This run uses the ASAP7 PDK with modified .lib files. The gates' delay, capacitance and power values were changed, so the results differ from those of the original ASAP7. The other PDK files (.lef, .gds, wire RC) are unchanged.

File: src/rtl/pid_seq_pkg.sv
// rtl/pid_seq_pkg.sv - shared constants and state encodings for the PID sequencer
package pid_seq_pkg;

    localparam int VEL_W = 9;

    localparam logic [7:0] FRAME_HDR  = 8'hA5;
    localparam logic [7:0] CMD_KPKD   = 8'h01;
    localparam logic [7:0] CMD_PER_LO = 8'h02;
    localparam logic [7:0] CMD_PER_HI = 8'h03;
    localparam logic [7:0] CMD_RUN    = 8'h04;

    typedef enum logic [1:0] {
        PS_IDLE = 2'd0,
        PS_CMD  = 2'd1,
        PS_DATA = 2'd2,
        PS_CHK  = 2'd3
    } parse_state_t;

    typedef enum logic [1:0] {
        LS_STOP    = 2'd0,
        LS_WAIT    = 2'd1,
        LS_ACTIVE  = 2'd2,
        LS_CAPTURE = 2'd3
    } loop_state_t;

    function automatic logic cmd_known(input logic [7:0] c);
        return (c == CMD_KPKD) || (c == CMD_PER_LO) || (c == CMD_PER_HI) || (c == CMD_RUN);
    endfunction

endpackage

File: src/rtl/pid_cmd_parser.sv
// rtl/pid_cmd_parser.sv - 4-byte config frame parser with inter-byte timeout and checksum
module pid_cmd_parser
    import pid_seq_pkg::*;
#(
    parameter int BYTE_TIMEOUT = 50000
)(
    input  logic       clk,
    input  logic       rst_n,
    input  logic [7:0] rx_data,
    input  logic       rx_valid,
    output logic       cmd_valid,
    output logic [7:0] cmd,
    output logic [7:0] data,
    output logic       cfg_err
);

    localparam int TW = $clog2(BYTE_TIMEOUT + 1);

    parse_state_t state, state_nxt;
    logic [TW-1:0] idle_cnt;
    logic          timeout;
    logic          chk_byte;
    logic          frame_ok;

    // Timeout fires on the last of BYTE_TIMEOUT consecutive idle clocks inside a frame
    assign timeout  = (state != PS_IDLE) && !rx_valid && (idle_cnt == TW'(BYTE_TIMEOUT - 1));
    assign chk_byte = (state == PS_CHK) && rx_valid;
    assign frame_ok = (rx_data == (cmd ^ data)) && cmd_known(cmd);

    // Frame state register
    always_ff @(posedge clk or negedge rst_n) begin
        if (!rst_n) state <= PS_IDLE;
        else        state <= state_nxt;
    end

    // Frame next-state: only the header is filtered, every later byte is a field
    always_comb begin
        state_nxt = state;
        case (state)
            PS_IDLE: if (rx_valid && rx_data == FRAME_HDR) state_nxt = PS_CMD;
            PS_CMD:  if (rx_valid) state_nxt = PS_DATA; else if (timeout) state_nxt = PS_IDLE;
            PS_DATA: if (rx_valid) state_nxt = PS_CHK;  else if (timeout) state_nxt = PS_IDLE;
            PS_CHK:  if (rx_valid || timeout) state_nxt = PS_IDLE;
            default: state_nxt = PS_IDLE;
        endcase
    end

    // Accepted-frame strobe is combinational so the write lands on the CHK edge
    always_comb begin
        cmd_valid = chk_byte && frame_ok;
    end

    // Field capture, idle counting and the registered error strobe
    always_ff @(posedge clk or negedge rst_n) begin
        if (!rst_n) begin
            cmd      <= '0;
            data     <= '0;
            idle_cnt <= '0;
            cfg_err  <= 1'b0;
        end else begin
            if (state == PS_CMD && rx_valid)  cmd  <= rx_data;
            if (state == PS_DATA && rx_valid) data <= rx_data;
            if (state == PS_IDLE || rx_valid || timeout) idle_cnt <= '0;
            else                                         idle_cnt <= idle_cnt + 1'b1;
            cfg_err <= chk_byte && !frame_ok;
        end
    end

endmodule

File: src/rtl/pid_sequencer.sv
// rtl/pid_sequencer.sv - UART-configured periodic PID enable/capture sequencer
module pid_sequencer
    import pid_seq_pkg::*;
#(
    parameter int         PID_LAT      = 2,
    parameter int         BYTE_TIMEOUT = 50000,
    parameter int         PERIOD_RST   = 1000,
    parameter logic [7:0] KPKD_RST     = 8'hC3
)(
    input  logic             clk,
    input  logic             rst_n,
    input  logic [7:0]       rx_data,
    input  logic             rx_valid,
    input  logic [VEL_W-1:0] meas_vel,
    input  logic             meas_valid,
    input  logic [VEL_W-1:0] pid_vel_output,
    output logic [VEL_W-1:0] pid_current_vel,
    output logic [7:0]       pid_KpKd,
    output logic             pid_en,
    output logic [VEL_W-1:0] duty_out,
    output logic             duty_valid,
    output logic             cfg_err,
    output logic             running
);

    localparam int          LW         = (PID_LAT > 1) ? $clog2(PID_LAT) : 1;
    localparam logic [15:0] MIN_PERIOD = 16'(PID_LAT + 2);

    logic             cmd_valid;
    logic [7:0]       cmd;
    logic [7:0]       data;
    logic [15:0]      period_reg;
    logic [7:0]       kpkd_shadow;
    logic [7:0]       kpkd_next;
    logic             run_next;
    logic [15:0]      eff_period;
    logic [15:0]      reload_val;
    logic [VEL_W-1:0] meas_hold;
    logic [VEL_W-1:0] vel_sample;
    logic [15:0]      cnt;
    logic [LW-1:0]    lat_cnt;
    logic             lat_done;
    logic             tick;
    loop_state_t      state, state_nxt;

    pid_cmd_parser #(
        .BYTE_TIMEOUT (BYTE_TIMEOUT)
    ) u_parser (
        .clk       (clk),
        .rst_n     (rst_n),
        .rx_data   (rx_data),
        .rx_valid  (rx_valid),
        .cmd_valid (cmd_valid),
        .cmd       (cmd),
        .data      (data),
        .cfg_err   (cfg_err)
    );

    // Values as they will be after this edge's config write (the loop reacts to them at once)
    assign run_next   = (cmd_valid && cmd == CMD_RUN)  ? data[0] : running;
    assign kpkd_next  = (cmd_valid && cmd == CMD_KPKD) ? data    : kpkd_shadow;
    // Reload uses the registered period, so a same-cycle write waits for the following reload
    assign eff_period = (period_reg < MIN_PERIOD) ? MIN_PERIOD : period_reg;
    assign reload_val = eff_period - 16'd1;
    assign vel_sample = meas_valid ? meas_vel : meas_hold;
    assign tick       = (state == LS_WAIT) && (cnt == 16'd0);
    assign lat_done   = (lat_cnt == LW'(PID_LAT - 1));

    // Configuration registers written by accepted frames
    always_ff @(posedge clk or negedge rst_n) begin
        if (!rst_n) begin
            period_reg  <= 16'(PERIOD_RST);
            kpkd_shadow <= KPKD_RST;
            running     <= 1'b0;
        end else if (cmd_valid) begin
            case (cmd)
                CMD_KPKD:   kpkd_shadow      <= data;
                CMD_PER_LO: period_reg[7:0]  <= data;
                CMD_PER_HI: period_reg[15:8] <= data;
                CMD_RUN:    running          <= data[0];
                default:    ;
            endcase
        end
    end

    // Hold the latest measured velocity
    always_ff @(posedge clk or negedge rst_n) begin
        if (!rst_n)          meas_hold <= '0;
        else if (meas_valid) meas_hold <= meas_vel;
    end

    // Loop state register
    always_ff @(posedge clk or negedge rst_n) begin
        if (!rst_n) state <= LS_STOP;
        else        state <= state_nxt;
    end

    // Loop next-state: clearing run wins over everything
    always_comb begin
        state_nxt = state;
        if (!run_next) begin
            state_nxt = LS_STOP;
        end else begin
            case (state)
                LS_STOP:    state_nxt = LS_WAIT;
                LS_WAIT:    if (tick) state_nxt = LS_ACTIVE;
                LS_ACTIVE:  if (lat_done) state_nxt = LS_CAPTURE;
                LS_CAPTURE: state_nxt = LS_WAIT;
                default:    state_nxt = LS_STOP;
            endcase
        end
    end

    // Loop combinational outputs
    always_comb begin
        pid_en = (state == LS_ACTIVE);
    end

    // Period counter keeps running through ACTIVE/CAPTURE so ticks stay exactly P apart
    always_ff @(posedge clk or negedge rst_n) begin
        if (!rst_n) begin
            cnt     <= '0;
            lat_cnt <= '0;
        end else begin
            if (state_nxt == LS_STOP)            cnt <= '0;
            else if (state == LS_STOP || tick)   cnt <= reload_val;
            else if (cnt != 16'd0)               cnt <= cnt - 16'd1;
            if (state == LS_ACTIVE && state_nxt == LS_ACTIVE) lat_cnt <= lat_cnt + 1'b1;
            else                                              lat_cnt <= '0;
        end
    end

    // Registered datapath outputs; gains only move while the PID is idle
    always_ff @(posedge clk or negedge rst_n) begin
        if (!rst_n) begin
            pid_current_vel <= '0;
            pid_KpKd        <= KPKD_RST;
            duty_out        <= '0;
            duty_valid      <= 1'b0;
        end else begin
            if (state_nxt == LS_ACTIVE && state == LS_WAIT) pid_current_vel <= vel_sample;
            if (state_nxt == LS_STOP || state_nxt == LS_WAIT) pid_KpKd <= kpkd_next;
            duty_valid <= (state == LS_CAPTURE) && run_next;
            if (state == LS_CAPTURE && run_next) duty_out <= pid_vel_output;
        end
    end

endmodule
File: config.mk
export PLATFORM = asap7
export DESIGN_NAME = pid_sequencer
export DESIGN_NICKNAME = d
export VERILOG_FILES = /design/src/rtl/pid_seq_pkg.sv /design/src/rtl/pid_cmd_parser.sv /design/src/rtl/pid_sequencer.sv
export SDC_FILE = /design/constraint.sdc
export NUM_CORES = 1
export LEC_CHECK = 0
export BUFFER_PORTS_ARGS = -buffer_cell BUFx2_ASAP7_75t_R
export CAP_MARGIN = 25
export CELL_PAD_IN_SITES_DETAIL_PLACEMENT = 1
export CELL_PAD_IN_SITES_GLOBAL_PLACEMENT = 2
export CORE_MARGIN = 2
export CORE_UTILIZATION = 35
export CORNER = TC
export DETAILED_ROUTE_END_ITERATION = 6
export PLACE_DENSITY_LB_ADDON = 0.15
export SETUP_SLACK_MARGIN = 20.0
export SLEW_MARGIN = 20
export SYNTH_ARGS = -nofsm -noshare
export SYNTH_HDL_FRONTEND = slang
export SYNTH_HIERARCHICAL = 1
export SYNTH_MINIMUM_KEEP_SIZE = 0
export SYNTH_SLANG_ARGS = --single-unit
export TC_NLDM_LIB_FILES = /design/modified/asap7sc7p5t_AO_RVT_TT_nldm_211120.lib /design/modified/asap7sc7p5t_INVBUF_RVT_TT_nldm_220122.lib /design/modified/asap7sc7p5t_OA_RVT_TT_nldm_211120.lib /design/modified/asap7sc7p5t_SIMPLE_RVT_TT_nldm_211120.lib /design/modified/asap7sc7p5t_SEQ_RVT_TT_nldm_220123.lib
File: constraint.sdc
# times in ps, capacitances in fF
create_clock -name clk -period 680 [get_ports clk]
set_input_delay 102 -clock clk [delete_from_list [all_inputs] [get_ports clk]]
set_output_delay 102 -clock clk [all_outputs]
set_load 0.5 [all_outputs]
File: asap7_excerpts/config.mk
# Excerpt of asap7/config.mk
# A value set with ?= is a default, which the design's own settings replace.
export DONT_USE_CELLS          = *x1p*_ASAP7* *xp*_ASAP7*
export DONT_USE_CELLS          += SDF* ICG*
export PLACE_DENSITY ?= 0.60
export MIN_ROUTING_LAYER       ?= M2
export MIN_CLK_ROUTING_LAYER   ?= M4
export MAX_ROUTING_LAYER       ?= M7
File: asap7_excerpts/tech.lef
# Excerpt of asap7/lef/asap7_tech_1x_201209.lef
LAYER M2
  TYPE ROUTING ;
  DIRECTION HORIZONTAL ;
  WIDTH 0.018 ;
  PITCH 0.045 0.036 ;
END M2
LAYER M3
  TYPE ROUTING ;
  DIRECTION VERTICAL ;
  PITCH 0.036 ;
  WIDTH 0.018 ;
END M3
LAYER M4
  TYPE ROUTING ;
  DIRECTION HORIZONTAL ;
  PITCH 0.048 ;
  WIDTH 0.024 ;
END M4
LAYER M5
  TYPE ROUTING ;
  DIRECTION VERTICAL ;
  PITCH 0.048 ;
  WIDTH 0.024 ;
END M5
LAYER M6
  TYPE ROUTING ;
  DIRECTION HORIZONTAL ;
  PITCH 0.064 ;
  WIDTH 0.032 ;
END M6
LAYER M7
  TYPE ROUTING ;
  DIRECTION VERTICAL ;
  PITCH 0.064 ;
  WIDTH 0.032 ;
  TYPE ROUTING ;
  DIRECTION VERTICAL ;
END M7
# Excerpt of asap7/lef/asap7sc7p5t_28_R_1x_220121a.lef
SITE asap7sc7p5t
  CLASS CORE ;
  SIZE 0.054 BY 0.270 ;
END asap7sc7p5t
File: asap7_excerpts/setRC.tcl
# Excerpt of asap7/setRC.tcl
# kohm/um and fF/um, for estimates until the routed wires are extracted.
set_layer_rc -layer M2 -resistance 4.62311E-02 -capacitance 1.84542E-01
set_layer_rc -layer M3 -resistance 3.63251E-02 -capacitance 1.53955E-01
set_layer_rc -layer M4 -resistance 2.03083E-02 -capacitance 1.89434E-01
set_layer_rc -layer M5 -resistance 1.93005E-02 -capacitance 1.71593E-01
set_layer_rc -layer M6 -resistance 1.18619E-02 -capacitance 1.76146E-01
set_layer_rc -layer M7 -resistance 1.25311E-02 -capacitance 1.47030E-01
set_wire_rc -signal -resistance 3.23151E-02 -capacitance 1.73323E-01
set_wire_rc -clock -resistance 5.13971E-02 -capacitance 1.44549E-01
File: asap7_excerpts/modified/cells.lib
/* Modified .lib (not the original ASAP7 values) */
/* An excerpt, not the whole library; the values are the modified ones that the flow read. Cells:
   for some kinds of gate, the type with the most instances after synthesis (run 1). Some cells of
   the worst setup path after layout (run 1) are included. Some of that path's arcs have their delay
   table, with only the index points near the path's slews and loads. Of an arc's conditions, only
   those that set its delay on the path are kept. Further tables are examples, with their first few
   index points only. All files have the units and conditions of the first. Everything else is left
   out. */
/* /design/modified/asap7sc7p5t_AO_RVT_TT_nldm_211120.lib (modified) */
library (asap7sc7p5t_AO_RVT_TT_nldm_211120) {
  delay_model : table_lookup;
  capacitive_load_unit (1,ff);
  leakage_power_unit : "1pW";
  time_unit : "1ps";
  voltage_unit : "1V";
  input_threshold_pct_fall : 50;
  input_threshold_pct_rise : 50;
  nom_voltage : 0.7;
  output_threshold_pct_fall : 50;
  output_threshold_pct_rise : 50;
  slew_lower_threshold_pct_fall : 10;
  slew_lower_threshold_pct_rise : 10;
  slew_upper_threshold_pct_fall : 90;
  slew_upper_threshold_pct_rise : 90;
  lu_table_template (delay_template_7x7_x1) {
    variable_1 : input_net_transition;
    variable_2 : total_output_net_capacitance;
  }
  cell (AO21x1_ASAP7_75t_R) {
    area : 0.08748;
    leakage_power () {
      value : 132.253;
    }
    pin (Y) {
      direction : output;
      function : "(A1 * A2) + (B)";
      max_capacitance : 46.08;
    }
    pin (A1) {
      direction : input;
      capacitance : 0.611627;
    }
    pin (A2) {
      direction : input;
      capacitance : 0.627022;
    }
    pin (B) {
      direction : input;
      capacitance : 0.627811;
    }
  }
  cell (AOI22x1_ASAP7_75t_R) {
    area : 0.1458;
    pin (Y) {
      direction : output;
      function : "(!A1 * !B1) + (!A1 * !B2) + (!A2 * !B1) + (!A2 * !B2)";
      max_capacitance : 46.08;
      timing () {
        related_pin : "A1";
        timing_sense : negative_unate;
        timing_type : combinational;
        when : "(A2 * !B1 * B2)";
        cell_rise (delay_template_7x7_x1) {
          index_1 ("20, 40, 80");
          index_2 ("0.72, 1.44");
          values ( \
            "32.5291, 38.024", \
            "42.5104, 49.6099", \
            "55.9034, 65.2868" \
          );
        }
      }
    }
    pin (A1) {
      direction : input;
      capacitance : 1.17838;
    }
    pin (A2) {
      direction : input;
      capacitance : 1.32602;
    }
    pin (B1) {
      direction : input;
      capacitance : 1.0752;
    }
    pin (B2) {
      direction : input;
      capacitance : 1.23349;
    }
  }
}
/* /design/modified/asap7sc7p5t_INVBUF_RVT_TT_nldm_220122.lib (modified) */
library (asap7sc7p5t_INVBUF_RVT_TT_nldm_211120) {
  lu_table_template (delay_template_7x7_x1) {
    variable_1 : input_net_transition;
    variable_2 : total_output_net_capacitance;
  }
  cell (BUFx2_ASAP7_75t_R) {
    area : 0.0729;
    leakage_power () {
      value : 75.0343;
    }
    pin (Y) {
      direction : output;
      function : "A";
      max_capacitance : 92.16;
    }
    pin (A) {
      direction : input;
      capacitance : 0.726619;
    }
  }
  cell (BUFx6f_ASAP7_75t_R) {
    area : 0.1458;
    pin (Y) {
      direction : output;
      function : "A";
      max_capacitance : 184.32;
      timing () {
        related_pin : "A";
        timing_sense : positive_unate;
        timing_type : combinational;
        cell_rise (delay_template_7x7_x1) {
          index_1 ("10, 20, 40");
          index_2 ("5.76, 11.52");
          values ( \
            "30.3266, 37.1829", \
            "35.6328, 42.4607", \
            "43.777, 50.6799" \
          );
        }
      }
    }
    pin (A) {
      direction : input;
      capacitance : 1.6359;
    }
  }
  cell (INVx1_ASAP7_75t_R) {
    area : 0.04374;
    leakage_power () {
      value : 33.2532;
    }
    pin (Y) {
      direction : output;
      function : "!A";
      max_capacitance : 46.08;
    }
    pin (A) {
      direction : input;
      capacitance : 0.675722;
    }
  }
  cell (INVx2_ASAP7_75t_R) {
    area : 0.05832;
    pin (Y) {
      direction : output;
      function : "!A";
      max_capacitance : 92.16;
      timing () {
        related_pin : "A";
        timing_sense : negative_unate;
        timing_type : combinational;
        cell_fall (delay_template_7x7_x1) {
          index_1 ("20, 40");
          index_2 ("1.44, 2.88, 5.76");
          values ( \
            "16.4076, 22.1914, 30.9625", \
            "21.5457, 29.5397, 41.4359" \
          );
        }
      }
    }
    pin (A) {
      direction : input;
      capacitance : 1.30016;
    }
  }
}
/* /design/modified/asap7sc7p5t_OA_RVT_TT_nldm_211120.lib (modified) */
library (asap7sc7p5t_OA_RVT_TT_nldm_211120) {
  lu_table_template (delay_template_7x7_x1) {
    variable_1 : input_net_transition;
    variable_2 : total_output_net_capacitance;
  }
  power_lut_template (power_template_7x7_x1) {
    variable_1 : input_transition_time;
    variable_2 : total_output_net_capacitance;
  }
  cell (OA21x2_ASAP7_75t_R) {
    area : 0.10206;
    leakage_power () {
      value : 119.141;
    }
    pin (Y) {
      direction : output;
      function : "(A1 * B) + (A2 * B)";
      max_capacitance : 92.16;
      timing () {
        related_pin : "A1";
        timing_sense : positive_unate;
        timing_type : combinational;
        cell_rise (delay_template_7x7_x1) {
          index_1 ("5, 10");
          index_2 ("1.44, 2.88, 5.76");
          values ( \
            "25.0315, 29.4081, 37.0044", \
            "26.8364, 31.21, 38.7969" \
          );
        }
      }
      internal_power () {
        related_pin : "B";
        when : "(!A1 * A2)";
        rise_power (power_template_7x7_x1) {
          index_1 ("5, 10");
          index_2 ("1.44, 2.88");
          values ( \
            "0.13044, 0.136744", \
            "0.127659, 0.133773" \
          );
        }
      }
    }
    pin (A1) {
      direction : input;
      capacitance : 0.743277;
    }
    pin (A2) {
      direction : input;
      capacitance : 0.783754;
    }
    pin (B) {
      direction : input;
      capacitance : 0.767356;
    }
  }
}
/* /design/modified/asap7sc7p5t_SIMPLE_RVT_TT_nldm_211120.lib (modified) */
library (asap7sc7p5t_SIMPLE_RVT_TT_nldm_211120) {
  lu_table_template (delay_template_7x7_x1) {
    variable_1 : input_net_transition;
    variable_2 : total_output_net_capacitance;
  }
  power_lut_template (power_template_7x7_x1) {
    variable_1 : input_transition_time;
    variable_2 : total_output_net_capacitance;
  }
  cell (AND2x4_ASAP7_75t_R) {
    area : 0.1458;
    pin (Y) {
      direction : output;
      function : "(A * B)";
      max_capacitance : 184.32;
      timing () {
        related_pin : "A";
        timing_sense : positive_unate;
        timing_type : combinational;
        cell_rise (delay_template_7x7_x1) {
          index_1 ("40, 80");
          index_2 ("5.76, 11.52");
          values ( \
            "39.2631, 47.5762", \
            "46.3952, 54.8547" \
          );
        }
      }
    }
    pin (A) {
      direction : input;
      capacitance : 1.28875;
    }
    pin (B) {
      direction : input;
      capacitance : 1.24289;
    }
  }
  cell (AND3x1_ASAP7_75t_R) {
    area : 0.08748;
    leakage_power () {
      value : 50.38;
    }
    pin (Y) {
      direction : output;
      function : "(A * B * C)";
      max_capacitance : 46.08;
    }
    pin (A) {
      direction : input;
      capacitance : 0.743091;
    }
    pin (B) {
      direction : input;
      capacitance : 0.696799;
    }
    pin (C) {
      direction : input;
      capacitance : 0.695885;
    }
  }
  cell (NAND2x1_ASAP7_75t_R) {
    area : 0.08748;
    leakage_power () {
      value : 51.0919;
    }
    pin (Y) {
      direction : output;
      function : "(!A) + (!B)";
      max_capacitance : 46.08;
      timing () {
        related_pin : "A";
        timing_sense : negative_unate;
        timing_type : combinational;
        cell_rise (delay_template_7x7_x1) {
          index_1 ("20, 40, 80");
          index_2 ("0.72, 1.44, 2.88");
          values ( \
            "30.5564, 36.3837, 47.7009", \
            "41.3831, 49.1214, 62.3617", \
            "56.6309, 67.6041, 85.2671" \
          );
        }
      }
      internal_power () {
        related_pin : "B";
        rise_power (power_template_7x7_x1) {
          index_1 ("5, 10");
          index_2 ("0.72, 1.44, 2.88");
          values ( \
            "0.201651, 0.209672, 0.216169", \
            "0.193718, 0.200002, 0.207272" \
          );
        }
      }
    }
    pin (A) {
      direction : input;
      capacitance : 1.13871;
    }
    pin (B) {
      direction : input;
      capacitance : 1.13888;
    }
  }
  cell (NOR2x1_ASAP7_75t_R) {
    area : 0.08748;
    leakage_power () {
      value : 74.6771;
    }
    pin (Y) {
      direction : output;
      function : "(!A * !B)";
      max_capacitance : 46.08;
      timing () {
        related_pin : "B";
        timing_sense : negative_unate;
        timing_type : combinational;
        cell_fall (delay_template_7x7_x1) {
          index_1 ("20, 40, 80");
          index_2 ("0.72, 1.44");
          values ( \
            "13.9017, 17.6526", \
            "18.1812, 23.2935", \
            "24.0242, 30.893" \
          );
        }
      }
    }
    pin (A) {
      direction : input;
      capacitance : 1.0314;
    }
    pin (B) {
      direction : input;
      capacitance : 1.0477;
    }
  }
  cell (OR5x1_ASAP7_75t_R) {
    area : 0.11664;
    leakage_power () {
      value : 43.7886;
    }
    pin (Y) {
      direction : output;
      function : "(A) + (B) + (C) + (D) + (E)";
      max_capacitance : 46.08;
      timing () {
        related_pin : "A";
        timing_sense : positive_unate;
        timing_type : combinational;
        cell_fall (delay_template_7x7_x1) {
          index_1 ("20, 40");
          index_2 ("1.44, 2.88");
          values ( \
            "60.5669, 70.5128", \
            "67.7296, 77.6427" \
          );
        }
      }
    }
    pin (A) {
      direction : input;
      capacitance : 0.733659;
    }
    pin (B) {
      direction : input;
      capacitance : 0.666927;
    }
    pin (C) {
      direction : input;
      capacitance : 0.664569;
    }
    pin (D) {
      direction : input;
      capacitance : 0.665463;
    }
    pin (E) {
      direction : input;
      capacitance : 0.71844;
    }
  }
  cell (TIEHIx1_ASAP7_75t_R) {
    area : 0.04374;
    leakage_power () {
      value : 0.868065;
    }
    pin (H) {
      direction : output;
      function : "1";
    }
  }
  cell (XNOR2x2_ASAP7_75t_R) {
    area : 0.16038;
    leakage_power () {
      value : 191.595;
    }
    pin (Y) {
      direction : output;
      function : "(A * B) + (!A * !B)";
      max_capacitance : 92.16;
      timing () {
        related_pin : "B";
        timing_sense : negative_unate;
        timing_type : combinational;
        when : "!A";
        cell_fall (delay_template_7x7_x1) {
          index_1 ("40, 80, 160");
          index_2 ("1.44, 2.88");
          values ( \
            "57.7617, 62.7485", \
            "65.4738, 70.4246", \
            "76.3105, 81.2798" \
          );
        }
      }
    }
    pin (A) {
      direction : input;
      capacitance : 1.45898;
    }
    pin (B) {
      direction : input;
      capacitance : 1.41052;
    }
  }
}
/* /design/modified/asap7sc7p5t_SEQ_RVT_TT_nldm_220123.lib (modified) */
library (asap7sc7p5t_SEQ_RVT_TT_nldm_220123) {
  lu_table_template (delay_template_7x7) {
    variable_1 : input_net_transition;
    variable_2 : total_output_net_capacitance;
  }
  power_lut_template (passive_power_template_7x1) {
    variable_1 : input_transition_time;
  }
  cell (DFFASRHQNx1_ASAP7_75t_R) {
    area : 0.37908;
    leakage_power () {
      value : 167.362;
    }
    pin (QN) {
      direction : output;
      function : "IQN";
      max_capacitance : 46.08;
      timing () {
        related_pin : "CLK";
        timing_sense : non_unate;
        timing_type : rising_edge;
        cell_rise (delay_template_7x7) {
          index_1 ("10, 20, 40");
          index_2 ("1.44, 2.88, 5.76");
          values ( \
            "87.2934, 100.096, 121.258", \
            "92.3525, 105.141, 126.296", \
            "100.697, 113.502, 134.663" \
          );
        }
      }
    }
    pin (CLK) {
      direction : input;
      capacitance : 0.606398;
      internal_power () {
        when : "(!D * !RESETN * !SETN * !QN)";
        rise_power (passive_power_template_7x1) {
          index_1 ("5, 10, 20");
          values ( \
            "0.19759, 0.19544, 0.191829" \
          );
        }
      }
    }
    pin (D) {
      direction : input;
      capacitance : 0.735799;
    }
    pin (RESETN) {
      direction : input;
      capacitance : 0.969125;
    }
    pin (SETN) {
      direction : input;
      capacitance : 1.41408;
    }
    ff (IQN,IQNN) {
      clear : "!SETN";
      clocked_on : "CLK";
      next_state : "!D";
      preset : "!RESETN";
    }
  }
}
The following results are with the modified .lib, not the original.
# ---- Use of the excerpt's cells after synthesis (run 1)
# cell_type n total_area_um2
set synth_cells_by_type {}
lappend synth_cells_by_type {DFFASRHQNx1 115 43.594}
lappend synth_cells_by_type {OA21x2 65 6.634}
lappend synth_cells_by_type {INVx1 64 2.799}
lappend synth_cells_by_type {NAND2x1 61 5.336}
lappend synth_cells_by_type {AO21x1 44 3.849}
lappend synth_cells_by_type {NOR2x1 31 2.712}
lappend synth_cells_by_type {AND3x1 29 2.537}
lappend synth_cells_by_type {BUFx2 18 1.312}
lappend synth_cells_by_type {XNOR2x2 16 2.566}
lappend synth_cells_by_type {OR5x1 8 0.933}
lappend synth_cells_by_type {AND2x4 5 0.729}
lappend synth_cells_by_type {BUFx6f 4 0.583}
lappend synth_cells_by_type {AOI22x1 2 0.292}
lappend synth_cells_by_type {TIEHIx1 2 0.087}
lappend synth_cells_by_type {{types not in the excerpt (29)} 137 16.023}
lappend synth_cells_by_type {total 601 89.988}

# ---- Cell delays on the worst setup path of the routed design (run 1)
# With extracted wires. A load is pins plus wire; the timer also models wire resistance, so a delay can differ from the table's value at that load.
dict set report layout_launch {
  kind {reg-to-reg}
  launch_clock_arrival_ps 166.2
}
# cell_type arc edge_in_out input_wire_delay_ps in_slew_ps load_cap_fF cell_delay_ps t_out_ps
set layout_arcs {}
lappend layout_arcs {DFFASRHQNx1 {CLK -> QN} {rise -> rise} 0.0 29.5 5.40 127.4 293.7}
lappend layout_arcs {XNOR2x2 {B -> Y} {rise -> fall} 0.3 92.8 2.64 71.3 365.3}
lappend layout_arcs {AOI22x1 {A1 -> Y} {fall -> rise} 0.1 24.1 0.81 35.3 400.7}
lappend layout_arcs {AND4x1 {B -> Y} {rise -> rise} 0.1 54.1 0.76 49.9 450.7}
lappend layout_arcs {AND5x1 {A -> Y} {rise -> rise} 0.1 20.2 1.38 53.2 503.9}
lappend layout_arcs {INVx2 {A -> Y} {rise -> fall} 0.1 28.9 1.87 20.6 524.6}
lappend layout_arcs {OR5x1 {A -> Y} {fall -> fall} 0.2 22.8 1.99 65.3 590.1}
lappend layout_arcs {NAND2x1 {A -> Y} {fall -> rise} 0.1 35.9 2.27 53.8 644.1}
lappend layout_arcs {AND2x4 {A -> Y} {rise -> rise} 0.2 67.8 7.83 46.8 691.1}
lappend layout_arcs {AND3x4 {C -> Y} {rise -> rise} 1.0 31.6 6.27 49.1 741.2}
lappend layout_arcs {BUFx6f {A -> Y} {rise -> rise} 1.2 32.1 6.63 41.0 783.4}
lappend layout_arcs {NOR2x1 {B -> Y} {rise -> fall} 1.5 24.7 0.75 15.1 800.0}
lappend layout_arcs {AO21x1 {B -> Y} {fall -> fall} 0.1 22.3 1.03 51.2 851.2}
dict set report layout_capture {
  t_arrival_ps 851.3
  required_ps 833.5
  path_slack_ps -17.8
}

The following results are with the modified .lib, not the original.
==> impl_metrics.csv, run 1 <==
group,metric,value,unit
power_and_ir_drop,power.net_switching,0.000246,W
floorplan,core-area,249,um^2
logic_synthesis,async_reset_ff_share,100,%
logic_synthesis,synth-seq-cells,115,
final_layout,fillers,1611,
final_layout,n_antenna_cell,0,
place,io_buffers,59,
power_and_ir_drop,p_comb_share,34.1,%
sta,setup_viol,24,
worst_hold_path,hold_path_class,"primary input to flop",
sta,finalHoldViolCount,0,
drt,routedWlPerCell,2.11,um
power_and_ir_drop,leakagePower,62.8,nW
drt,drtIter0Drc,179,
power_and_ir_drop,worst_ir_drop_vdd,1910,uV
power_and_ir_drop,finalPower,0.000586,W
drt,routed_wl,2100,um
cts,numCtsBuffers,17,
global_route,grt_pass1_wl,3330,um
cts,clockBufferDepth,2,
cts,h-tree-depth,4,
logic_synthesis,yosys.area.top_type,"DFFASRHQNx1",
global_route,grt_max_degree,47,
logic_synthesis,ys.flop_type,"DFFASRHQNx1",
floorplan,start_util,36.1,%
drt,firstDrtPassIters,3,
drt,drtAntennaViolNets,0,
logic_synthesis,yosysSeqAreaShare,48.4,%
logic_synthesis,synth.top_cells.by_count,"115 x DFFASRHQNx1, 65 x OA21x2, 64 x INVx1",
cts,insertion_delay,170,ps
drt,viasPerCell,6.53,
sta,slew_violations,0,
setup_path,crit_type,"flop to flop",
sta,fmax,1430,MHz
power_and_ir_drop,p_int,0.000340,W
logic_synthesis,syn-instance-count,601,
final_layout,ff_latch_area,43.6,um^2
place,dpl.cell_count,914,
drt,via_count,6502,
place,place.gp.congestion,0.538,
logic_synthesis,yosys.area.top_type_share,48.4,%
flow_run,drv_cap,0,
sta,finalCriticalPeriod,698,ps
final_layout,instances_no_fill,995,
floorplan,die_x,20.0,um
setup_path,cp_max_fo,6,
outcome,violations,"setup timing",
cts,clkTransAtPathRegs,31,ps
sta,slew-limit-headroom,33.0,%
drt,drc,0,
cts,cts_tree,"done",
logic_synthesis,synth_warnings,33,
global_route,grt_pass1_vias,6373,
logic_synthesis,yosysUniqueCellTypes,43,
logic_synthesis,synth_area_leaders,"DFFASRHQNx1 48%, OA21x2 7.4%, NAND2x1 5.9%, AO21x1 4.3%, INVx1 3.1%",
floorplan,core.rowCount,58,
setup_path,cp-start-kind,"flop",
outcome,status,"finished with violations",
cts,clock_sinks,115,
sta,rsz0062_at_grt,"yes",
final_layout,syn2layout_area_growth,27.3,%
power_and_ir_drop,p_sw_share,42.0,%
sta,clock_skew,17.8,ps
logic_synthesis,yosysMostFrequentCell,"DFFASRHQNx1",
final_layout,fin_nets,896,
sta,setup_ws,-17.8,ps
floorplan,io_pins,60,
power_and_ir_drop,p_per_area,5120,nW/um^2
place,dpl.hpwl,1520,um
global_route,grt_overflow,0,
setup_path,end_kind,"flop",
power_and_ir_drop,clock_power_share,38.2,%
floorplan,die_area,401,um^2
final_layout,multi_input_area,41.6,um^2
logic_synthesis,syn-cell-area,90.0,um^2
setup_path,cp_data_arrival_time,851,ps
global_route,grt_usage,6.35,%
power_and_ir_drop,seq_power_share,27.7,%
sta,min_period_over_period,103,%
sta,tightest_slew,214,ps
setup_path,cp.required,834,ps
logic_synthesis,syn_area_per_cell,0.150,um^2
floorplan,die_h,20.0,um
final_layout,drive_gt1_share,39.9,%
cts,cts_root_buf,"BUFx4",
[cell families after synthesis]
group / share of synthesized area [%]
AND/OR/NAND/NOR: 22.6
AO/OA/AOI/OAI: 19.0
flip-flops: 48.4
buffers and inverters: 5.96
XOR/XNOR: 3.92
other: 0.0972
[layout make-up]
class                      count  share of cell area, %
tie                          115                   4.39
clock inverter                14                   1.11
timing repair buffer         159                   11.6
tap                          116                   2.95
clock buffer                  18                   3.09
multi-input combinational    394                   36.3
sequential                   115                   38.1
inverter                      64                   2.50
[cell usage in the layout, fill, tap and decap left out, types with 11 or more instances in the layout]
cell type / n
NAND2x1: 58
BUFx10: 16
AND4x1: 14
AND2x2: 20
OA211x2: 11
BUFx3: 47
AO21x1: 44
XNOR2x2: 16
NOR2x1: 30
AND3x1: 27
AOI21x1: 11
OA21x2: 66
TIEHIx1: 115
BUFx6f: 12
INVx1: 62
BUFx2: 99
DFFASRHQNx1: 115
[metrics by stage]
step                      util [%]  worst slack [ps]  hold slack (ps)  instance area (um^2)  setup TNS (ps)
after global placement        42.2             -37.6              102                   105            -568
after CTS                     45.4             -19.8             2.36                   113            -283
after global routing          45.9             -37.5             5.83                   115            -779
after detailed placement      42.2             -40.1              104                   105            -656
final                         45.9             -17.8             14.3                   115            -275
after floorplan                  -             -28.8             62.0                  95.6            -260
[worst paths after layout]
kind	start	endpoint	slack [ps]	cells past startpoint
max	u_parser/cmd[2]$_DFFE_PN0P_	duty_out[1]$_DFFE_PN0P_	-18	12
min	rx_data[3]	u_parser/data[3]$_DFFE_PN0P_	14	3
max reg2reg	u_parser/cmd[2]$_DFFE_PN0P_	duty_out[1]$_DFFE_PN0P_	-18	12
min reg2reg	lat_cnt$_DFF_PN0_	lat_cnt$_DFF_PN0_	103	1
max in group asynchronous	rst_n	period_reg[5]$_DFFE_PN1P_	490	5
min in group asynchronous	rst_n	kpkd_shadow[7]$_DFFE_PN1P_	24	4
[power groups by stage]
stage,sequential [W],clock (W),combinational (W)
floorplan,0.000168,0,0.000139
global placement,0.000166,0,0.000194
detailed placement,0.000167,0,0.000196
CTS,0.000163,0.000226,0.000200
global route,0.000164,0.000235,0.000210
finish,0.000162,0.000224,0.000200
[what timing repair did]
item                                   in CTS  in global routing
gates cloned                                4                  0
pin swaps                                   6                  5
setup buffers                               1                  2
endpoints found under the hold margin      80                  9
hold buffers                               33                  9
setup endpoints to repair                  37                 45
[metal layers]
layer	up-vias	GRT usage (%)	routed length (um)	share of wire, %
M1	2474	-	-	-
M2	3740	13.5	819	39
M3	229	13.8	1120	53
M4	59	1.80	111	5.3
M5	0	1.59	52	2.5
M6	0	0	0	0
M7	-	0	0	0
[worst max-delay path: stages, from the launching register on]
cell	delay (ps)
DFFASRHQNx1	127
XNOR2x2	71
AOI22x1	35
AND4x1	50
AND5x1	53
INVx2	21
OR5x1	65
NAND2x1	54
AND2x4	47
AND3x4	49
BUFx6f	41
NOR2x1	15
AO21x1	51
Power figures use the tool's default switching activity.
==> run 2, diff against run 1 <==
CAP_MARGIN = 30   (was 25)
CELL_PAD_IN_SITES_DETAIL_PLACEMENT = unset   (was 1)
CELL_PAD_IN_SITES_GLOBAL_PLACEMENT = unset   (was 2)
The following results are with the modified .lib, not the original.
==> impl_metrics.csv, run 2 (synthesis results as in run 1) <==
group,metric,value,unit
global_route,grt_pass1_wl,3160,um
sta,finalHoldViolCount,0,
drt,m4_length,125,um
flow_run,drv_cap,0,
cts,cts_root_buf,"BUFx4",
setup_path,crit_type,"flop to flop",
drt,firstDrtPassIters,2,
floorplan,io_pins,60,
power_and_ir_drop,leakagePower,63.3,nW
global_route,grt_max_degree,36,
cts,clock_sinks,115,
outcome,violations,"setup timing",
drt,drt-m2-wl,821,um
setup_path,cp-start-kind,"flop",
final_layout,ff_latch_area,43.6,um^2
sta,tightest_slew,209,ps
cts,cts_tree,"done",
final_layout,fillers,1265,
power_and_ir_drop,worst_ir_drop_vdd,1910,uV
setup_path,crit_path_top_delay_cell,"DFFASRHQNx1",
sta,rsz0062_at_grt,"yes",
sta,min_period_over_period,104,%
global_route,grt_usage,5.99,%
sta,setup_ws,-26.3,ps
drt,drtAntennaViolNets,0,
drt,drc,0,
final_layout,final_cell_mix,"115 x DFFASRHQNx1, 115 x TIEHIx1, 93 x BUFx2",
sta,finalCriticalPeriod,706,ps
floorplan,die_h,20.0,um
cts,h-tree-depth,4,
floorplan,core-area,249,um^2
sta,slew_violations,0,
setup_path,slowest_delay,127,ps
sta,slew-limit-headroom,34.6,%
cts,clkTransAtPathRegs,30,ps
drt,viasPerCell,6.46,
setup_path,cp_max_fo,6,
final_layout,drive_gt1_share,40.3,%
sta,holdWs,8.37,ps
cts,clockBufferDepth,2,
setup_path,reg2reg_slack,-26,ps
drt,routedWlPerCell,2.01,um
final_layout,n_antenna_cell,0,
cts,numCtsBuffers,17,
drt,via_count,6363,
setup_path,r2r_start,"u_parser/cmd[2]$_DFFE_PN0P_",
final_layout,syn2layout_area_growth,27.5,%
global_route,grt_pass1_vias,6115,
floorplan,die_area,401,um^2
drt,drtIter0Drc,135,
power_and_ir_drop,finalPower,0.000581,W
setup_path,rr_worst_depth,12,
sta,setup_viol,27,
floorplan,start_util,36.1,%
drt,m3WireLength,989,um
setup_path,end_kind,"flop",
floorplan,die_x,20.0,um
place,place.gp.congestion,0.555,
setup_path,cp_data_arrival_time,853,ps
sta,setup_tns,-494,ps
drt,highest_layer,"M5",
floorplan,core.rowCount,58,
global_route,grt_overflow,0,
final_layout,multi_input_area,42.1,um^2
drt,routed_wl,1980,um
setup_path,crit_end,"duty_out[0]$_DFFE_PN0P_",
setup_path,crit_path_cell_trace,"XNOR2x2, AOI22x1, AND4x1, AND5x1, INVx2, OR5x1, NAND2x1, AND2x4, AND3x4, BUFx6f, NOR2x1, AO21x1",
sta,clock_skew,12.5,ps
setup_path,cp.required,827,ps
final_layout,fin_nets,887,
worst_hold_path,hold_path_class,"primary input to flop",
place,dpl.hpwl,1390,um
outcome,status,"finished with violations",
place,io_buffers,59,
power_and_ir_drop,p_per_area,5060,nW/um^2
cts,insertion_delay,164,ps
setup_path,rr_endpoint,"duty_out[0]$_DFFE_PN0P_",
sta,fmax,1420,MHz
setup_path,critPathLaunch,"u_parser/cmd[2]$_DFFE_PN0P_",
run 2: cell types whose count changed in the layout (fill, tap and decap cells not counted), moves of 3 or more:
cell     previous run  this run
NOR2x1             30        27
NAND2x2             3         9
NAND2x1            58        52
BUFx3              47        42
NOR2x2              1         4
BUFx2              99        93
run 2: layout make-up:
| class | instances | share of cell area, % |
|---|---|---|
| Sequential cell | 115 | 38.0 |
| Inverter | 64 | 2.48 |
| Clock inverter | 13 | 1.41 |
| Tap cell | 116 | 2.95 |
| Timing Repair Buffer | 150 | 11.0 |
| Multi-Input combinational cell | 394 | 36.7 |
| Tie cell | 115 | 4.38 |
| Clock buffer | 18 | 3.09 |
run 2: worst min-delay path by stage:
stage / from / endpoint / slack (ps) / depth (start not counted)
floorplan: rst_n / kpkd_shadow[0]$_DFFE_PN1P_ / 62 / 0
global placement: lat_cnt$_DFF_PN0_ / lat_cnt$_DFF_PN0_ / 99 / 1
detailed placement: lat_cnt$_DFF_PN0_ / lat_cnt$_DFF_PN0_ / 100 / 1
CTS: rst_n / period_reg[11]$_DFFE_PN0P_ / 0.8 / 3
global route: pid_vel_output[3] / duty_out[3]$_DFFE_PN0P_ / 1 / 3
finish: pid_vel_output[6] / duty_out[6]$_DFFE_PN0P_ / 8 / 3
run 2: per-stage QoR:
step	utilization [%]	std cells	cell area, um^2	worst slack [ps]
final	46.0	985	115	-26.3
after global routing	46.0	985	115	-49.2
after CTS	45.5	978	113	-28.8
after detailed placement	42.0	907	105	-37.1
after global placement	42.0	907	105	-29.2
after floorplan	-	714	95.6	-28.8
run 2: timing repair:
action                                  CTS  global route
gates cloned                              4             2
pin swaps                                 9             7
hold endpoints to repair                 83             1
endpoints found under the setup margin   44            61
setup buffers                             2             4
hold buffers                             34             1
run 2: worst max-delay path, delay by kind of cell, from the launching register on:
kind,cells,cell delay (ps)
buf+inv,2,60
flops,1,127
simple gates,7,341
compound gates,2,85
xor+xnor,1,71
run 2: power breakdown:
group | internal [W] | total (W) | switching [W]
Combinational | 0.0000914 | 0.000195 | 0.000104
Clock | 0.000107 | 0.000223 | 0.000115
Sequential | 0.000138 | 0.000163 | 0.0000248
run 2: layer usage:
metal | vias up | track usage, %
M7 | - | 0
M6 | 0 | 0
M5 | 0 | 1.34
M4 | 44 | 1.83
M3 | 273 | 12.1
M2 | 3591 | 13.9
M1 | 2455 | -
==> run 3, diff against run 2 <==
ABC_AREA = 1   (was unset)
BUFFER_PORTS_ARGS = unset   (was -buffer_cell BUFx2_ASAP7_75t_R)
DONT_BUFFER_PORTS = 1   (was unset)
The following results are with the modified .lib, not the original.
==> impl_metrics.csv, run 3 <==
group,metric,value,unit
outcome,status,"finished with violations",
outcome,violations,"setup timing",
power_and_ir_drop,worst_ir_drop_vdd,2180,uV
sta,fmax,1350,MHz
drt,routedWlPerCell,1.84,um
power_and_ir_drop,p_int,0.000343,W
logic_synthesis,async_reset_ff_share,100,%
sta,rsz0062_at_grt,"yes",
logic_synthesis,yosys.area.top_type_share,43.1,%
cts,clockBufferDepth,2,
cts,numCtsBuffers,17,
logic_synthesis,synth_warnings,33,
worst_hold_path,hold_path_class,"primary input to flop",
final_layout,stdcell_area,125,um^2
drt,drtAntennaViolNets,0,
logic_synthesis,syn-instance-count,754,
setup_path,r2r_start,"u_parser/cmd[2]$_DFFE_PN0P_",
global_route,grt_overflow,0,
cts,clkTransAtPathRegs,33,ps
sta,slew_violations,0,
floorplan,die_h,21.0,um
setup_path,crit_end,"cnt[5]$_DFFE_PN0P_",
final_layout,fillers,1473,
drt,drtIter0Drc,117,
power_and_ir_drop,p_comb_share,39.2,%
cts,insertion_delay,166,ps
drt,drc,0,
drt,drt-m2-wl,873,um
power_and_ir_drop,seq_power_share,23.8,%
floorplan,die_x,21.0,um
place,dpl.hpwl,1450,um
logic_synthesis,yosys.area.top_type,"DFFASRHQNx1",
logic_synthesis,synth.top_cells.by_count,"130 x INVx1, 125 x NOR2x1, 115 x DFFASRHQNx1",
logic_synthesis,syn-cell-area,101,um^2
sta,slew-limit-headroom,33.3,%
place,place_area,111,um^2
power_and_ir_drop,p_sw_share,46.2,%
power_and_ir_drop,clock_power_share,37.0,%
setup_path,crit_type,"flop to flop",
setup_path,cp_data_arrival_time,868,ps
final_layout,final_util,44.1,%
floorplan,start_util,35.8,%
setup_path,crit_family,"simple AND/OR/NAND/NOR gates",
global_route,grt_pass1_wl,3250,um
floorplan,die_area,441,um^2
cts,cts_root_buf,"BUFx4",
final_layout,drive_gt1_share,28.3,%
setup_path,cp-start-kind,"flop",
drt,viasPerCell,5.97,
setup_path,end_kind,"flop",
logic_synthesis,yosysSeqAreaShare,43.1,%
place,place.gp.congestion,0.563,
floorplan,io_pins,60,
final_layout,n_antenna_cell,0,
setup_path,rr_endpoint,"cnt[5]$_DFFE_PN0P_",
setup_path,crit_path_cell_trace,"BUFx3, NOR3x1, NOR2x1, NOR2x1, OAI21x1, NOR3x1, AND3x1, AND4x1, AND2x4, NOR2x2, AOI21x1, INVx3, AOI21x1, BUFx6f, INVx8, AOI21x1",
logic_synthesis,yosysUniqueCellTypes,34,
sta,holdWs,7.51,ps
setup_path,crit_path_top_delay_cell,"DFFASRHQNx1",
logic_synthesis,syn_area_per_cell,0.134,um^2
drt,m4_length,113,um
global_route,grt_max_degree,113,
drt,m3WireLength,1020,um
place,io_buffers,0,
cts,clock_sinks,115,
power_and_ir_drop,leakagePower,64.3,nW
drt,routed_wl,2060,um
power_and_ir_drop,power.net_switching,0.000294,W
floorplan,core-area,283,um^2
global_route,grt_pass1_vias,6170,
setup_path,reg2reg_slack,-60,ps
drt,firstDrtPassIters,2,
setup_path,slowest_delay,137,ps
place,dpl.cell_count,1004,
drt,via_count,6690,
setup_path,cp_max_fo,10,
setup_path,rr_worst_depth,16,
sta,finalHoldViolCount,0,
final_layout,final_cell_mix,"129 x INVx1, 121 x NOR2x1, 115 x DFFASRHQNx1, 115 x TIEHIx1, 76 x BUFx2",
setup_path,worst_path_most_repeated_cell,"AOI21x1",
logic_synthesis,yosysMostFrequentCell,"INVx1",
logic_synthesis,ys.flop_type,"DFFASRHQNx1",
logic_synthesis,synth_area_leaders,"DFFASRHQNx1 43%, NOR2x1 11%, INVx1 5.6%, NOR3x1 5.4%, AND3x1 4.7%",
final_layout,instances_no_fill,1120,
setup_path,path_depth,16,
sta,tightest_slew,214,ps
final_layout,syn2layout_area_growth,23.4,%
sta,setup_viol,42,
cts,h-tree-depth,4,
floorplan,core.rowCount,62,
sta,min_period_over_period,109,%
flow_run,drv_cap,0,
sta,setup_ws,-60.3,ps
global_route,grt_usage,5.80,%
final_layout,fin_nets,1013,
final_layout,final_common_cell,"INVx1",
sta,clock_skew,13.0,ps
power_and_ir_drop,p_per_area,5100,nW/um^2
cts,cts_tree,"done",
sta,finalCriticalPeriod,740,ps
logic_synthesis,synth-seq-cells,115,
setup_path,cp_num_buf_inv,4,
setup_path,cp.required,808,ps
setup_path,critPathLaunch,"u_parser/cmd[2]$_DFFE_PN0P_",
-- run 3: cell families (layout without fill, tap and decap cells) --
kind of cell           Yosys count  count (layout)  synth area share (%)
AND/OR/NAND/NOR                339             340                  34.0
buffers and inverters          167             294                  9.17
AO/OA/AOI/OAI                  118             119                  11.7
XOR/XNOR                        13              13                  2.06
flip-flops                     115             115                  43.1
other                            2             115                0.0864
-- run 3: how the worst min path moves through the flow --
stage                          start  cells past startpoint  slack (ps)                      endpoint
after CTS                 rx_data[7]                      3         0.6  u_parser/data[7]$_DFFE_PN0P_
after detailed placement       rst_n                      0          72       duty_out[0]$_DFFE_PN0P_
final                     rx_data[0]                      3           8  u_parser/data[0]$_DFFE_PN0P_
after floorplan                rst_n                      0          62    kpkd_shadow[0]$_DFFE_PN1P_
after global placement         rst_n                      0          73       duty_out[0]$_DFFE_PN0P_
after global routing      rx_data[0]                      3           1  u_parser/data[0]$_DFFE_PN0P_
-- run 3: power groups by stage --
| stage | sequential (W) | clock [W] | combinational [W] |
|---|---|---|---|
| after floorplan | 0.000152 | 0 | 0.000177 |
| after global placement | 0.000156 | 0 | 0.000221 |
| after detailed placement | 0.000156 | 0 | 0.000221 |
| after CTS | 0.000152 | 0.000239 | 0.000249 |
| after global routing | 0.000153 | 0.000247 | 0.000263 |
| final | 0.000152 | 0.000236 | 0.000250 |
-- run 3: area by class of cell --
| cell class | count | area [um^2] | area share (%) |
|---|---|---|---|
| well taps | 124 | 3.62 | 2.90 |
| repair buffers | 121 | 10.6 | 8.52 |
| clock inverters | 15 | 3.31 | 2.65 |
| tie cells | 115 | 5.03 | 4.03 |
| clock buffers | 17 | 3.37 | 2.70 |
| flip-flops and latches | 115 | 43.6 | 34.9 |
| multi-input cells | 472 | 48.8 | 39.0 |
| inverters | 141 | 6.58 | 5.27 |
-- run 3: repair_timing --
item                       4_1_cts  5_1_grt
hold endpoints to repair       152       26
gates cloned                     2        1
setup endpoints to repair       43       46
hold buffers                    75        2
setup buffers                    2        1
pin swaps                        2        4
-- run 3: metrics by stage --
step / power, W / setup TNS [ps] / worst slack (ps)
floorplan: 0.000329 / -1360 / -75.0
global placement: 0.000376 / -1204 / -45.2
detailed placement: 0.000376 / -1263 / -47.8
CTS: 0.000640 / -1533 / -63.4
global route: 0.000663 / -2637 / -89.1
finish: 0.000637 / -1470 / -60.3
-- run 3: worst reg2reg max path, delay by kind of cell (launching register included) --
family	cells	stage delay, ps
DFF	1	137
AOI/OAI and AO/OA	4	154
buffers and inverters	4	192
and+or+nand+nor	8	219
-- run 3: layer usage --
layer / part of all wire [%] / GRT usage, % / up-vias
M7: 0 / 0 / -
M6: 0 / 0 / 0
M5: 2.6 / 1.40 / 0
M4: 5.5 / 1.69 / 51
M3: 49 / 11.6 / 207
M2: 42 / 13.5 / 3747
M1: - / - / 2685
